==> src/rtl/cbus_rr_arbiter.sv <==
// Round-robin arbiter sharing one cbus port between NUM_INPUTS requesters.
// Grants are held until last, withdrawal or watchdog expiry; priority rotates after each grant.
package cbus_pkg;
   typedef struct packed {
      logic        valid;
      logic        we;
      logic [31:0] addr;
      logic [31:0] wdata;
   } cbus_req_t;

   typedef struct packed {
      logic        ready;
      logic        last;
      logic [31:0] data;
   } cbus_resp_t;
endpackage

// state | meaning
// IDLE  | no grant open, scanning from ptr for the next valid requester
// BUSY  | grant_idx owns the shared bus until last, withdrawal or watchdog expiry
module cbus_rr_arbiter
   import cbus_pkg::*;
#(
   parameter int NUM_INPUTS     = 3,
   parameter int TIMEOUT_CYCLES = 1024,
   localparam int IDX_W         = $clog2(NUM_INPUTS)
) (
   input  logic                         clk,
   input  logic                         reset,
   input  cbus_req_t  [NUM_INPUTS-1:0]  ireqs,
   output cbus_resp_t [NUM_INPUTS-1:0]  iresps,
   output cbus_req_t                    oreq,
   input  cbus_resp_t                   oresp,
   output logic                         busy,
   output logic [IDX_W-1:0]             grant_idx,
   output logic                         timeout
);

   localparam int WD_W = (TIMEOUT_CYCLES > 1) ? $clog2(TIMEOUT_CYCLES) : 1;
   localparam logic [WD_W-1:0]  WD_LAST  = WD_W'(TIMEOUT_CYCLES - 1);
   localparam logic [IDX_W-1:0] IDX_LAST = IDX_W'(NUM_INPUTS - 1);
   localparam logic [IDX_W:0]   N_EXT    = (IDX_W+1)'(NUM_INPUTS);

   typedef enum logic {IDLE, BUSY} state_t;

   state_t            state, state_n;
   logic [IDX_W-1:0]  ptr;
   logic [WD_W-1:0]   wd;
   logic [IDX_W-1:0]  sel_idx;
   logic              sel_found;
   logic [IDX_W:0]    cand;
   logic [IDX_W-1:0]  next_ptr;
   logic              exit_busy;
   logic              wd_expire;

   // Scan ptr, ptr+1, ... with wrap; the sum stays below 2*NUM_INPUTS so one subtract suffices
   always_comb begin
      sel_idx   = '0;
      sel_found = 1'b0;
      cand      = '0;
      for (int k = 0; k < NUM_INPUTS; k++) begin
         cand = {1'b0, ptr} + (IDX_W+1)'(k);
         if (cand >= N_EXT) cand = cand - N_EXT;
         if (!sel_found && ireqs[cand[IDX_W-1:0]].valid) begin
            sel_found = 1'b1;
            sel_idx   = cand[IDX_W-1:0];
         end
      end
   end

   assign next_ptr = (grant_idx == IDX_LAST) ? '0 : grant_idx + 1'b1;

   always_comb begin
      state_n   = state;
      exit_busy = 1'b0;
      wd_expire = 1'b0;
      case (state)
         IDLE: if (sel_found) state_n = BUSY;
         BUSY: begin
            if (oresp.last) begin
               exit_busy = 1'b1;
            end else if (!ireqs[grant_idx].valid) begin
               exit_busy = 1'b1;
            end else if (TIMEOUT_CYCLES != 0 && wd == WD_LAST) begin
               exit_busy = 1'b1;
               wd_expire = 1'b1;
            end
            if (exit_busy) state_n = IDLE;
         end
         default: state_n = IDLE;
      endcase
   end

   always_comb begin
      oreq   = '0;
      iresps = '0;
      if (state == BUSY) begin
         oreq              = ireqs[grant_idx];
         iresps[grant_idx] = oresp;
      end
   end

   assign busy = (state == BUSY);

   always_ff @(posedge clk) begin
      if (!reset) begin
         state     <= IDLE;
         grant_idx <= '0;
         ptr       <= '0;
         wd        <= '0;
         timeout   <= 1'b0;
      end else begin
         state   <= state_n;
         timeout <= wd_expire;
         if (state == IDLE && sel_found) begin
            grant_idx <= sel_idx;
            wd        <= '0;
         end else if (state == BUSY) begin
            wd <= wd + 1'b1;
         end
         if (exit_busy) ptr <= next_ptr;
      end
   end

endmodule

==> config.mk <==
export PLATFORM = ihp-sg13g2
export DESIGN_NAME = cbus_rr_arbiter
export DESIGN_NICKNAME = d
export VERILOG_FILES = /design/src/rtl/cbus_rr_arbiter.sv
export SDC_FILE = /design/constraint.sdc
export NUM_CORES = 1
export LEC_CHECK = 0
export ABC_AREA = 1
export BUFFER_PORTS_ARGS = -buffer_cell sg13g2_buf_2
export CAP_MARGIN = 25
export CORE_MARGIN = 20
export CORE_UTILIZATION = 30
export DETAILED_ROUTE_END_ITERATION = 12
export PLACE_DENSITY = 0.75
export SYNTH_ARGS = -nofsm -noshare
export SYNTH_HDL_FRONTEND = slang
export SYNTH_SLANG_ARGS = --single-unit
==> constraint.sdc <==
create_clock -name clk -period 0.9 [get_ports clk]
set_input_delay 0 -clock clk [delete_from_list [all_inputs] [get_ports clk]]
set_output_delay 0 -clock clk [all_outputs]
set_load 0.05 [all_outputs]
==> qor.csv, run 1 <==
stage;metric;value;unit
logic_synthesis;syn_area;0.00488;mm²
logic_synthesis;synth_compound_area_share;28.3;%
floorplanning;start_util;30.7;%
floorplanning;die_h;168;µm
placed_design;port_buffers;405;
logic_synthesis;ys_ff_latch;16;
placed_design;routabilityCongestion;0.661;
outcome;haltStage;global routing (5_1_grt);
clock_network;cts_buffer_depth;2;
clock_network;htreeDepth;2;
sta;worst_path_end_type;output port;
logic_synthesis;ys_warn_count;1;
floorplanning;pin_count;406;
logic_synthesis;synthMuxAreaShare;0;%
logic_synthesis;synth_area_per_cell;9.84;µm²
logic_synthesis;synth_xor_area_share;0.298;%
outcome;error;[ERROR DPL-0038] Utilization greater than 100%, impossible to legalize;
sta;postGrtWorstEndpoint;oreq[13];
logic_synthesis;synth_comb_area_leader;simple AND/OR/NAND/NOR gates;
logic_synthesis;synthCells;496;
floorplanning;die_x;168;µm
logic_synthesis;synthSimpleGateAreaFrac;41.4;%
outcome;status;did not finish;
clock_network;cts_root_buffer;buf_4;
logic_synthesis;ys_seq_area_share;16.1;%
logic_synthesis;synth.distinct_cells;23;
logic_synthesis;yosys_most_used_dff;dfrbpq_1;
clock_network;cts_sinks;16;
clock_network;cts_buffers;5;
placed_design;hpwl;27.0;mm
floorplanning;rows;33;
global_routing;grt_max_degree;9;
clock_network;ctsHoldBuffers;0;
through the flow:
step	instance area, µm²	std cells	util, %	setup WS, ns
floorplan	6460	511	-	-0.194
CTS	15200	1021	95.9	-0.184
global placement	11000	989	69.2	-0.0355
detailed placement	11000	989	69.2	-0.0479
what timing repair did:
| action | in CTS |
|---|---|
| setup endpoints to repair | 174 |
| pin swaps | 90 |
| setup buffers | 24 |
| endpoints found under the hold margin | 0 |
| gates resized for setup | 480 |
kinds of logic after synthesis:
group	count (synthesis)
and+or+nand+nor	240
AOI/OAI and AO/OA	137
buffers and inverters	101
DFF	16
xor gates and xnor gates	1
other	1
cells in the mapped netlist, types with 3 or more instances:
library cell	instances	area, µm²
a221oi_1	6	87.1
nor2_1	23	167
a21oi_1	65	590
and3_1	3	38.1
nand2_1	75	544
buf_1	44	319
a22oi_1	60	651
nor3_1	112	1020
o21ai_1	6	54.4
dfrbpq_1	16	784
nand2_2	3	32.7
nor2b_1	10	90.7
inv_1	49	267
buf_2	5	45.4
nand3_1	7	63.5
==> inputs of run 2 (changes only) <==
--- a/config.mk
+++ b/config.mk
@@ -9,9 +9,9 @@
 export BUFFER_PORTS_ARGS = -buffer_cell sg13g2_buf_2
 export CAP_MARGIN = 25
 export CORE_MARGIN = 20
-export CORE_UTILIZATION = 30
+export CORE_UTILIZATION = 20
 export DETAILED_ROUTE_END_ITERATION = 12
-export PLACE_DENSITY = 0.75
+export PLACE_DENSITY_LB_ADDON = 0.15
 export SYNTH_ARGS = -nofsm -noshare
 export SYNTH_HDL_FRONTEND = slang
 export SYNTH_SLANG_ARGS = --single-unit
==> constraint.sdc (replaced) <==
create_clock -name clk -period 1.17 [get_ports clk]
set_input_delay 0 -clock clk [delete_from_list [all_inputs] [get_ports clk]]
set_output_delay 0 -clock clk [all_outputs]
set_load 0.05 [all_outputs]
==> qor.csv, run 2 <==
stage;metric;value;unit;change
logic_synthesis;yosys.cell_count.top_type;nor3_1;;
logic_synthesis;yosys_most_used_dff;dfrbpq_1;;
setup_path;cp_common_cell;buf_8;;
global_routing;grt_util_metal3;15.2;%;
logic_synthesis;synth.distinct_cells;23;;unchanged
cells_and_area;layout_common_cells;373 x buf_2, 75 x nand2_1, 69 x nor3_1;;
setup_path;cpPeakStageDelay;0.21;ns;
floorplanning;die_h;196;µm;+17%
logic_synthesis;ys_ff_latch;16;;unchanged
cells_and_area;top_register;wd;;
job;cap_violations;0;;
min_path;hold_path.class;in2reg;;
pwr;p_int;0.00216;W;
sta;hold_viol;0;;
pwr;pwr-share-comb;68.4;%;
floorplanning;dieArea;0.0385;mm²;
route;firstDrtPassIters;4;;
setup_path;required;1.17;ns;
placed_design;place_area;0.00968;mm²;-12%
sta;drv_fanout;0;;
outcome;status;completed;;
sta;maxSlewHeadroom;89.5;%;
pwr;p_sw;0.00194;W;
clock_network;cts_sinks;16;;unchanged
global_routing;grt_max_degree;9;;
cells_and_area;final_util;44.1;%;
placed_design;routabilityCongestion;0.638;;-3.5%
cells_and_area;reg.largest.list;wd (10), grant_idx (2), ptr (2);;
pwr;total_leakage_power;888;nW;
sta;worst_slew_pin_slew;0.263;ns;
setup_path;path_class;reg2out;;
route;wirelength;30.7;mm;
route;num_vias;5253;;
floorplanning;die_x;196;µm;+17%
setup_path;crit_path_cell_trace;inv_1 > nor2_2 > buf_8 > buf_8 > buf_8 > buf_8 > nand2_1 > a21oi_2 > buf_4;;
logic_synthesis;netlist.area_leader.share;20.8;%;unchanged
route;vias_per_cell;5.45;;
cells_and_area;final_cell_area;0.0104;mm²;
logic_synthesis;synth_area_per_cell;9.84;µm²;unchanged
pwr;p_seq_share;19.3;%;
global_routing;overflow;0;;
setup_path;critPathMaxFanout;8;;
cells_and_area;diodes;0;;
sta;setup_ws;0.0442;ns;
sta;fmax;888;MHz;
setup_path;slowest_stage;dfrbpq_2;;
logic_synthesis;synth_commonest_cells;112 x nor3_1, 75 x nand2_1, 65 x a21oi_1;;
global_routing;grtUsagemetal2;25.3;%;
cells_and_area;largest_reg_flops;10;;
floorplanning;rows;40;;+21%
cells_and_area;final_cells;964;;
clock_network;cts_root_buffer;buf_8;;
setup_path;reg2reg_slack;0.10;ns;
logic_synthesis;ys_warn_count;1;;unchanged
cells_and_area;final_common_cell;buf_2;;
pwr;p_per_area;394;mW/mm²;
sta;slew_violations;0;;
clock_network;clk_latency;0.14;ns;
cells_and_area;layout.nets;1197;;
placed_design;port_buffers;405;;unchanged
global_routing;antenna_found_initial;0;;
cells_and_area;drive_gt1_share;58.8;%;
clock_network;cts_buffer_depth;2;;unchanged
clock_network;htreeDepth;2;;unchanged
sta;timing.final.crit_share;96.2;%;
global_routing;metal4_usage;0.195;%;
clock_network;ctsHoldBuffers;0;;unchanged
logic_synthesis;ys_seq_area_share;16.1;%;unchanged
clock_network;clk_pin_slew;0.02;ns;
floorplanning;pin_count;406;;unchanged
cells_and_area;area_growth;113;%;
floorplanning;tap-cell-count;0;;
logic_synthesis;synth_top_cell_by_area;nor3_1;;
logic_synthesis;synthCells;496;;unchanged
global_routing;grt_pass1_vias;5214;;
setup_path;endpoint_kind;output port;;
floorplanning;start_util;20.7;%;-10 points
clock_network;cts_tree;done;;
route;wire_per_inst;31.9;µm;
sta;setup_viol;0;;
setup_path;crit_arrival;1.13;ns;
logic_synthesis;synth.area.top_cells;nor3_1 21%, dfrbpq_1 16%, a22oi_1 13%, a21oi_1 12%, nand2_1 11%;;
logic_synthesis;syn_area;0.00488;mm²;unchanged
route;drt_first_iter_violations;316;;
global_routing;track_usage;9.87;%;
sta;finalCriticalPeriod;1.13;ns;
setup_path;startpoint_type;flop;;
clock_network;cts_buffers;5;;unchanged
global_routing;busiest_layer;Metal2;;
placed_design;hpwl;27.0;mm;about the same
floorplanning;core-area;0.0236;mm²;
placed_design;placed_cells;950;;-3.9%
sta;skew;0.00189;ns;
pwr;swShare;47.4;%;
global_routing;grt_pass1_wl;41.6;mm;
route;drtAntennaViolNets;0;;
pwr;clock_power_share;12.3;%;
pwr;ir_drop;0.00574;V;
route;drc;0;;
placed_design;dp_slack;-0.0441;ns;+0.00378 ns
run 2: cell counts after synthesis:
Identical to the previous run, type by type.
run 2: layer usage:
layer	vias up	routed length, µm
Metal4	0	1110
Metal5	-	0
Metal1	2668	-
Metal2	2456	16700
Metal3	129	12900
run 2: power by group through the flow:
stage,Clock (W),Sequential (W),Combinational (W)
global placement,0,0.000794,0.00265
CTS,0.000513,0.000792,0.00268
global route,0.000535,0.000795,0.00298
finish,0.000503,0.000792,0.00281
floorplan,0,0.000809,0.00155
detailed placement,0,0.000794,0.00263
run 2: critical path: cells and delay by family, from the launching register on:
family	cells	cell delay, ns
compound gates	1	0.08
buf+inv	6	0.55
flops	1	0.21
simple gates	2	0.15
run 2: cell type report:
type                    count  area [µm²]
inverters                  51         287
multi-input cells         378        3980
flip-flops and latches     16         789
clock buffers               8         140
tie cells                  16         116
repair buffers            495        5100
fillers                  1595       13200
run 2: cells by family after synthesis:
family / after synthesis / synth area share [%]
AND/OR/NAND/NOR: 240 / 41.4
AO/OA/AOI/OAI: 137 / 28.3
buffers and inverters: 101 / 13.7
flip-flops: 16 / 16.1
XOR/XNOR: 1 / 0.298
other: 1 / 0.149
run 2: final timing paths:
kind                                                 from                         to  depth (start not counted)
worst max-delay path            grant_idx[1]$_SDFFE_PN0P_                    oreq[2]                          9
worst min-delay path                                reset  grant_idx[0]$_SDFFE_PN0P_                          3
worst max register to register  grant_idx[1]$_SDFFE_PN0P_        ptr[0]$_SDFFE_PN0P_                         10
worst min register to register         wd[5]$_SDFFE_PP0P_         wd[5]$_SDFFE_PP0P_                          2
run 2: repair_timing:
item,in CTS,in global routing
pin swaps,1,8
endpoints found under the setup margin,116,97
setup buffers,1,5
cloned,0,0
gates resized for setup,35,68
run 2: through the flow:
step	setup TNS, ns	hold WS, ns	power [W]
after floorplan	-11.37	0.0858	0.00236
after global placement	0	0.207	0.00344
after detailed placement	-0.557	0.207	0.00343
after CTS	0	0.0583	0.00398
after global routing	-0.217	0.0693	0.00431
final	0	0.0567	0.00410
(Power assumes the default switching activity.)
==> inputs of run 3 (changes only) <==
--- a/config.mk
+++ b/config.mk
@@ -10,6 +10,8 @@
 export CAP_MARGIN = 25
 export CORE_MARGIN = 20
 export CORE_UTILIZATION = 20
+export CTS_BUF_LIST = sg13g2_buf_8 sg13g2_buf_16
+export CTS_CLUSTER_DIAMETER = 60
 export DETAILED_ROUTE_END_ITERATION = 12
 export PLACE_DENSITY_LB_ADDON = 0.15
 export SYNTH_ARGS = -nofsm -noshare
==> qor.csv, run 3 (synthesis gave the netlist of run 2 again) <==
stage;metric;value;unit;change
clock_network;cts_buffers;5;;unchanged
job;cap_violations;0;;unchanged
setup_path;path_class;reg2out;;
pwr;total_leakage_power;888;nW;about the same
cells_and_area;reg.largest.list;wd (10), grant_idx (2), ptr (2);;
placed_design;placed_cells;950;;unchanged
route;drt_first_iter_violations;315;;-0.32%
cells_and_area;final_common_cell;buf_2;;
setup_path;reg2reg_slack;0.10;ns;about the same
route;firstDrtPassIters;4;;unchanged
sta;drv_fanout;0;;unchanged
route;vias_per_cell;5.46;;+0.21%
floorplanning;core-area;0.0236;mm²;unchanged
floorplanning;rows;40;;unchanged
sta;holdWs;0.0565;ns;-0.000230 ns
setup_path;reg2reg_depth;7;;-3
clock_network;clk_pin_slew;0.02;ns;about the same
pwr;p_per_area;393;mW/mm²;-0.36%
route;wire_per_inst;31.9;µm;about the same
route;wirelength;30.8;mm;about the same
route;drc;0;;unchanged
sta;setup_viol;0;;unchanged
clock_network;cts_root_buffer;buf_8;;
clock_network;ctsHoldBuffers;0;;unchanged
floorplanning;start_util;20.7;%;unchanged
sta;worst_slew_pin_slew;0.266;ns;+0.00239 ns
setup_path;critPathMaxFanout;8;;unchanged
setup_path;startpoint_type;flop;;
sta;maxSlewHeadroom;89.4;%;-0.095 points
clock_network;cts_tree;done;;
clock_network;cts_buffer_depth;2;;unchanged
setup_path;endpoint_kind;output port;;
cells_and_area;layout_common_cells;373 x buf_2, 75 x nand2_1, 69 x nor3_1;;
global_routing;grt_pass1_wl;41.6;mm;unchanged
setup_path;critPathLaunch;grant_idx[1]$_SDFFE_PN0P_;;
floorplanning;dieArea;0.0385;mm²;unchanged
sta;hold_viol;0;;unchanged
pwr;power;0.00409;W;-0.33%
sta;finalCriticalPeriod;1.12;ns;-0.00159 ns
cells_and_area;largest_reg_flops;10;;unchanged
global_routing;grt_max_degree;9;;unchanged
setup_path;timing.rr.end;timeout$_SDFF_PP0_;;
outcome;status;completed;;
floorplanning;die_x;196;µm;unchanged
cells_and_area;final_cells;964;;unchanged
clock_network;clk_latency;0.14;ns;about the same
cells_and_area;area_growth;113;%;about the same
cells_and_area;top_register;wd;;
placed_design;port_buffers;405;;unchanged
floorplanning;die_h;196;µm;unchanged
route;drtAntennaViolNets;0;;unchanged
clock_network;cts_sinks;16;;unchanged
sta;fmax;890;MHz;+0.14%
floorplanning;pin_count;406;;unchanged
pwr;ir_drop;0.00574;V;about the same
global_routing;antenna_found_initial;0;;unchanged
global_routing;grt_pass1_vias;5214;;unchanged
setup_path;r2r-start;busy$_SDFF_PN0_;;
sta;timing.final.crit_share;96.1;%;-0.14 points
clock_network;htreeDepth;2;;unchanged
route;num_vias;5264;;+0.21%
setup_path;crit_path_end;oreq[0];;
setup_path;crit_arrival;1.12;ns;about the same
cells_and_area;diodes;0;;unchanged
sta;skew;0.00195;ns;+0.0000618 ns
floorplanning;tap-cell-count;0;;unchanged
global_routing;overflow;0;;unchanged
cells_and_area;layout.nets;1197;;unchanged
placed_design;routabilityCongestion;0.638;;unchanged
cells_and_area;drive_gt1_share;58.8;%;unchanged
global_routing;track_usage;9.87;%;unchanged
setup_path;required;1.17;ns;about the same
min_path;hold_path.class;in2reg;;
placed_design;hpwl;27.0;mm;unchanged
sta;slew_violations;0;;unchanged
==> run 3: cell count changes in the layout (fill, tap and decap cells not counted) <==
cell	change
buf_1	-3
buf_4	-1
buf_8	+1
inv_1	+3
==> run 3: worst max-delay path: stages, from the launching register on <==
cell      delay [ns]
dfrbpq_2        0.21
inv_1           0.06
nor2_2          0.09
buf_8           0.10
buf_8           0.08
buf_8           0.08
buf_8           0.08
nand2_1         0.07
a21oi_2         0.08
buf_4           0.15
==> run 3: layer usage <==
metal	vias to the layer above	track usage, %	routed length [µm]
Metal4	0	0.195	1130
Metal5	-	0	0
Metal1	2666	-	-
Metal2	2464	25.3	16700
Metal3	134	15.2	13000
==> run 3: layout make-up <==
| class | count | area (µm²) |
|---|---|---|
| flip-flops and latches | 16 | 789 |
| multi-input cells | 378 | 3980 |
| tie cells | 16 | 116 |
| repair buffers | 495 | 5110 |
| fillers | 1596 | 13200 |
| inverters | 51 | 287 |
| clock inverters | 3 | 16.3 |
| clock buffers | 5 | 118 |
==> run 3: what timing repair did <==
action | 4_1_cts | 5_1_grt
gates resized for setup | 35 | 69
setup endpoints to repair | 118 | 99
setup buffers | 1 | 5
pin swaps | 1 | 8
==> run 3: worst min-delay path by stage <==
| stage | startpoint | end | cells past startpoint |
|---|---|---|---|
| after floorplan | reset | ptr[0]$_SDFFE_PN0P_ | 2 |
| final | reset | grant_idx[0]$_SDFFE_PN0P_ | 3 |
| after CTS | reset | ptr[1]$_SDFFE_PN0P_ | 3 |
| after global placement | reset | ptr[1]$_SDFFE_PN0P_ | 3 |
| after detailed placement | reset | ptr[1]$_SDFFE_PN0P_ | 3 |
| after global routing | reset | ptr[1]$_SDFFE_PN0P_ | 3 |
==> run 3: report_power, final <==
part           total (W)  internal [W]  switching (W)
clock network   0.000485      0.000322       0.000162
logic            0.00281       0.00105        0.00177
registers       0.000792      0.000774      0.0000187
total            0.00409       0.00214        0.00195
==> run 3: per-stage QoR <==
step	setup TNS, ns	setup slack (ns)	cell area, µm²	util, %
final	0	0.0458	10400	44.1
after global routing	-0.200	-0.0252	10400	44.1
after detailed placement	-0.557	-0.0441	9680	41.0
after floorplan	-11.37	-0.212	5490	-
after global placement	0	0.0370	9680	41.0
after CTS	0	0.0189	9980	42.3
==> inputs of run 4 (changes only) <==
--- a/config.mk
+++ b/config.mk
@@ -8,11 +8,14 @@
 export ABC_AREA = 1
 export BUFFER_PORTS_ARGS = -buffer_cell sg13g2_buf_2
 export CAP_MARGIN = 25
+export CELL_PAD_IN_SITES_DETAIL_PLACEMENT = 1
+export CELL_PAD_IN_SITES_GLOBAL_PLACEMENT = 2
 export CORE_MARGIN = 20
-export CORE_UTILIZATION = 20
+export CORE_UTILIZATION = 15
 export CTS_BUF_LIST = sg13g2_buf_8 sg13g2_buf_16
 export CTS_CLUSTER_DIAMETER = 60
 export DETAILED_ROUTE_END_ITERATION = 12
+export HOLD_SLACK_MARGIN = 0.06
 export PLACE_DENSITY_LB_ADDON = 0.15
 export SYNTH_ARGS = -nofsm -noshare
 export SYNTH_HDL_FRONTEND = slang
==> qor.csv, run 4 (synthesis gave the netlist of run 2 again) <==
stage;metric;value;unit;change
global_routing;grt_max_degree;9;;unchanged
cells_and_area;reg.largest.list;wd (10), grant_idx (2), ptr (2);;
clock_network;cts_buffers;5;;unchanged
route;wire_per_inst;36.6;µm;+15%
cells_and_area;final_common_cell;buf_2;;
floorplanning;pin_count;406;;unchanged
clock_network;cts_tree;done;;
sta;hold_viol;0;;unchanged
sta;skew;0.00119;ns;-0.000759 ns
floorplanning;tap-cell-count;0;;unchanged
global_routing;overflow;0;;unchanged
setup_path;cpLargestDelayFamily;buffers and inverters;;
min_path;hold_path.class;in2reg;;
cells_and_area;area_growth;126;%;
setup_path;cpPeakStageDelay;0.20;ns;about the same
pwr;ir_drop;0.00517;V;-9.9%
floorplanning;die_h;220;µm;+12%
sta;slew_violations;0;;unchanged
cells_and_area;top_register;wd;;
setup_path;slowest_stage;dfrbpq_2;;
setup_path;required;1.17;ns;about the same
setup_path;crit_path_end;iresps[85];;
route;firstDrtPassIters;4;;unchanged
clock_network;cts_buffer_depth;2;;unchanged
sta;holdWs;0.200;ns;+0.143 ns
route;num_vias;5290;;+0.49%
setup_path;crit_path_cell_trace;inv_1 > nor2_2 > buf_2 > inv_4 > buf_4 > buf_4 > nor3_1 > buf_4;;
global_routing;grt_pass1_wl;48.6;mm;+17%
pwr;power;0.00433;W;+5.9%
floorplanning;rows;47;;+18%
route;wl_metal2;19.2;mm;+15%
clock_network;cts_sinks;16;;unchanged
job;cap_violations;0;;unchanged
route;drt_first_iter_violations;270;;-14%
setup_path;critPathMaxFanout;8;;unchanged
sta;worst_slew_pin_slew;0.206;ns;-0.0596 ns
setup_path;path_depth;8;;-1
min_path;min_from;oresp[32];;
floorplanning;dieArea;0.0486;mm²;+26%
sta;setup_viol;0;;unchanged
route;wl_metal3;15.4;mm;+19%
sta;finalCriticalPeriod;1.13;ns;+0.00805 ns
global_routing;track_usage;9.25;%;-0.62 points
placed_design;placed_cells;953;;+0.32%
floorplanning;die_x;220;µm;+12%
setup_path;startpoint_type;flop;;
placed_design;dp_slack;0.0217;ns;+0.0659 ns
floorplanning;start_util;15.3;%;-5.4 points
cells_and_area;largest_reg_flops;10;;unchanged
cells_and_area;final_cells;970;;+0.62%
setup_path;critPathLaunch;grant_idx[1]$_SDFFE_PN0P_;;
cells_and_area;diodes;0;;unchanged
route;wirelength;35.5;mm;+15%
pwr;total_leakage_power;1300;nW;+47%
pwr;p_per_area;392;mW/mm²;-0.17%
sta;maxSlewHeadroom;91.8;%;+2.4 points
setup_path;cp_common_cell;buf_4;;
setup_path;crit_arrival;1.13;ns;about the same
setup_path;reg2reg_slack;0.11;ns;about the same
setup_path;reg2reg_depth;11;;+4
global_routing;antenna_found_initial;0;;unchanged
sta;timing.final.crit_share;96.8;%;+0.69 points
placed_design;hpwl;31.4;mm;+16%
route;drtAntennaViolNets;0;;unchanged
setup_path;r2r-start;grant_idx[1]$_SDFFE_PN0P_;;
sta;rsz0062_at_grt;yes;;
sta;setup_ws;0.0377;ns;-0.00805 ns
cells_and_area;layout_common_cells;358 x buf_2, 72 x nand2_1, 70 x buf_4;;
cells_and_area;drive_gt1_share;63.1;%;+4.3 points
sta;fmax;883;MHz;-0.71%
placed_design;routabilityCongestion;0.646;;+1.2%
clock_network;clk_latency;0.14;ns;about the same
clock_network;cts_root_buffer;buf_8;;
route;dr_wl_metal4;837;µm;-26%
setup_path;timing.rr.end;ptr[0]$_SDFFE_PN0P_;;
cells_and_area;layout.nets;1203;;+0.50%
clock_network;clk_pin_slew;0.03;ns;about the same
outcome;status;completed;;
sta;drv_fanout;0;;unchanged
cells_and_area;final_util;34.5;%;-9.6 points
setup_path;crit_buf_inv;6;;unchanged
floorplanning;core-area;0.0320;mm²;+36%
route;vias_per_cell;5.45;;-0.13%
clock_network;htreeDepth;2;;unchanged
global_routing;grt_pass1_vias;5700;;+9.3%
route;drc;0;;unchanged
placed_design;port_buffers;405;;unchanged
setup_path;endpoint_kind;output port;;
setup_path;path_class;reg2out;;
## run 4: cell count changes in the layout (fill, tap and decap cells not counted), sizes merged
| cell | change |
|---|---|
| dlygate4sd3 | +1 |
| buf | +5 |
## run 4: how the worst min path moves through the flow
stage / to / slack (ns) / depth (start not counted)
final: timeout$_SDFF_PP0_ / 0.20 / 5
after global routing: grant_idx[0]$_SDFFE_PN0P_ / 0.23 / 4
after global placement: ptr[1]$_SDFFE_PN0P_ / 0.20 / 3
after CTS: timeout$_SDFF_PP0_ / 0.16 / 4
after floorplan: ptr[0]$_SDFFE_PN0P_ / 0.09 / 2
after detailed placement: ptr[1]$_SDFFE_PN0P_ / 0.21 / 3
## run 4: worst register-to-register path: cells and delay by family (launching register included)
family,cells,stage delay (ns)
DFF,1,0.20
and+or+nand+nor,8,0.53
buffers and inverters,3,0.21
## run 4: final cells by class
type	instances	area, µm²
Timing Repair Buffer	501	5540
Multi-Input combinational cell	378	4180
Clock buffer	5	118
Clock inverter	3	16.3
Fill cell	2502	20900
Inverter	51	288
Tie cell	16	116
Sequential cell	16	789
## run 4: through the flow
stage / setup TNS [ns] / instance area, µm²
CTS: 0 / 10100
global route: -0.321 / 11000
global placement: -0.00109 / 9690
finish: 0 / 11000
floorplan: -11.37 / 5490
detailed placement: 0 / 9690
## run 4: metal layers
metal   GRT usage, %  share of wire, %
Metal5             0                 0
Metal4        0.0824               2.4
Metal2          23.7                54
Metal3          14.2                43
## run 4: repair_timing
action / 4_1_cts / 5_1_grt
hold buffers: 1 / 0
gates cloned: 0 / 0
gates resized for setup: 57 / 141
endpoints found under the hold margin: 1 / 0
pin swaps: 2 / 6
setup buffers: 3 / 5
setup endpoints to repair: 98 / 141
## run 4: report_power, final
part	switching [W]	internal, W
Clock	0.000164	0.000322
Sequential	0.0000164	0.000774
Combinational	0.00187	0.00118
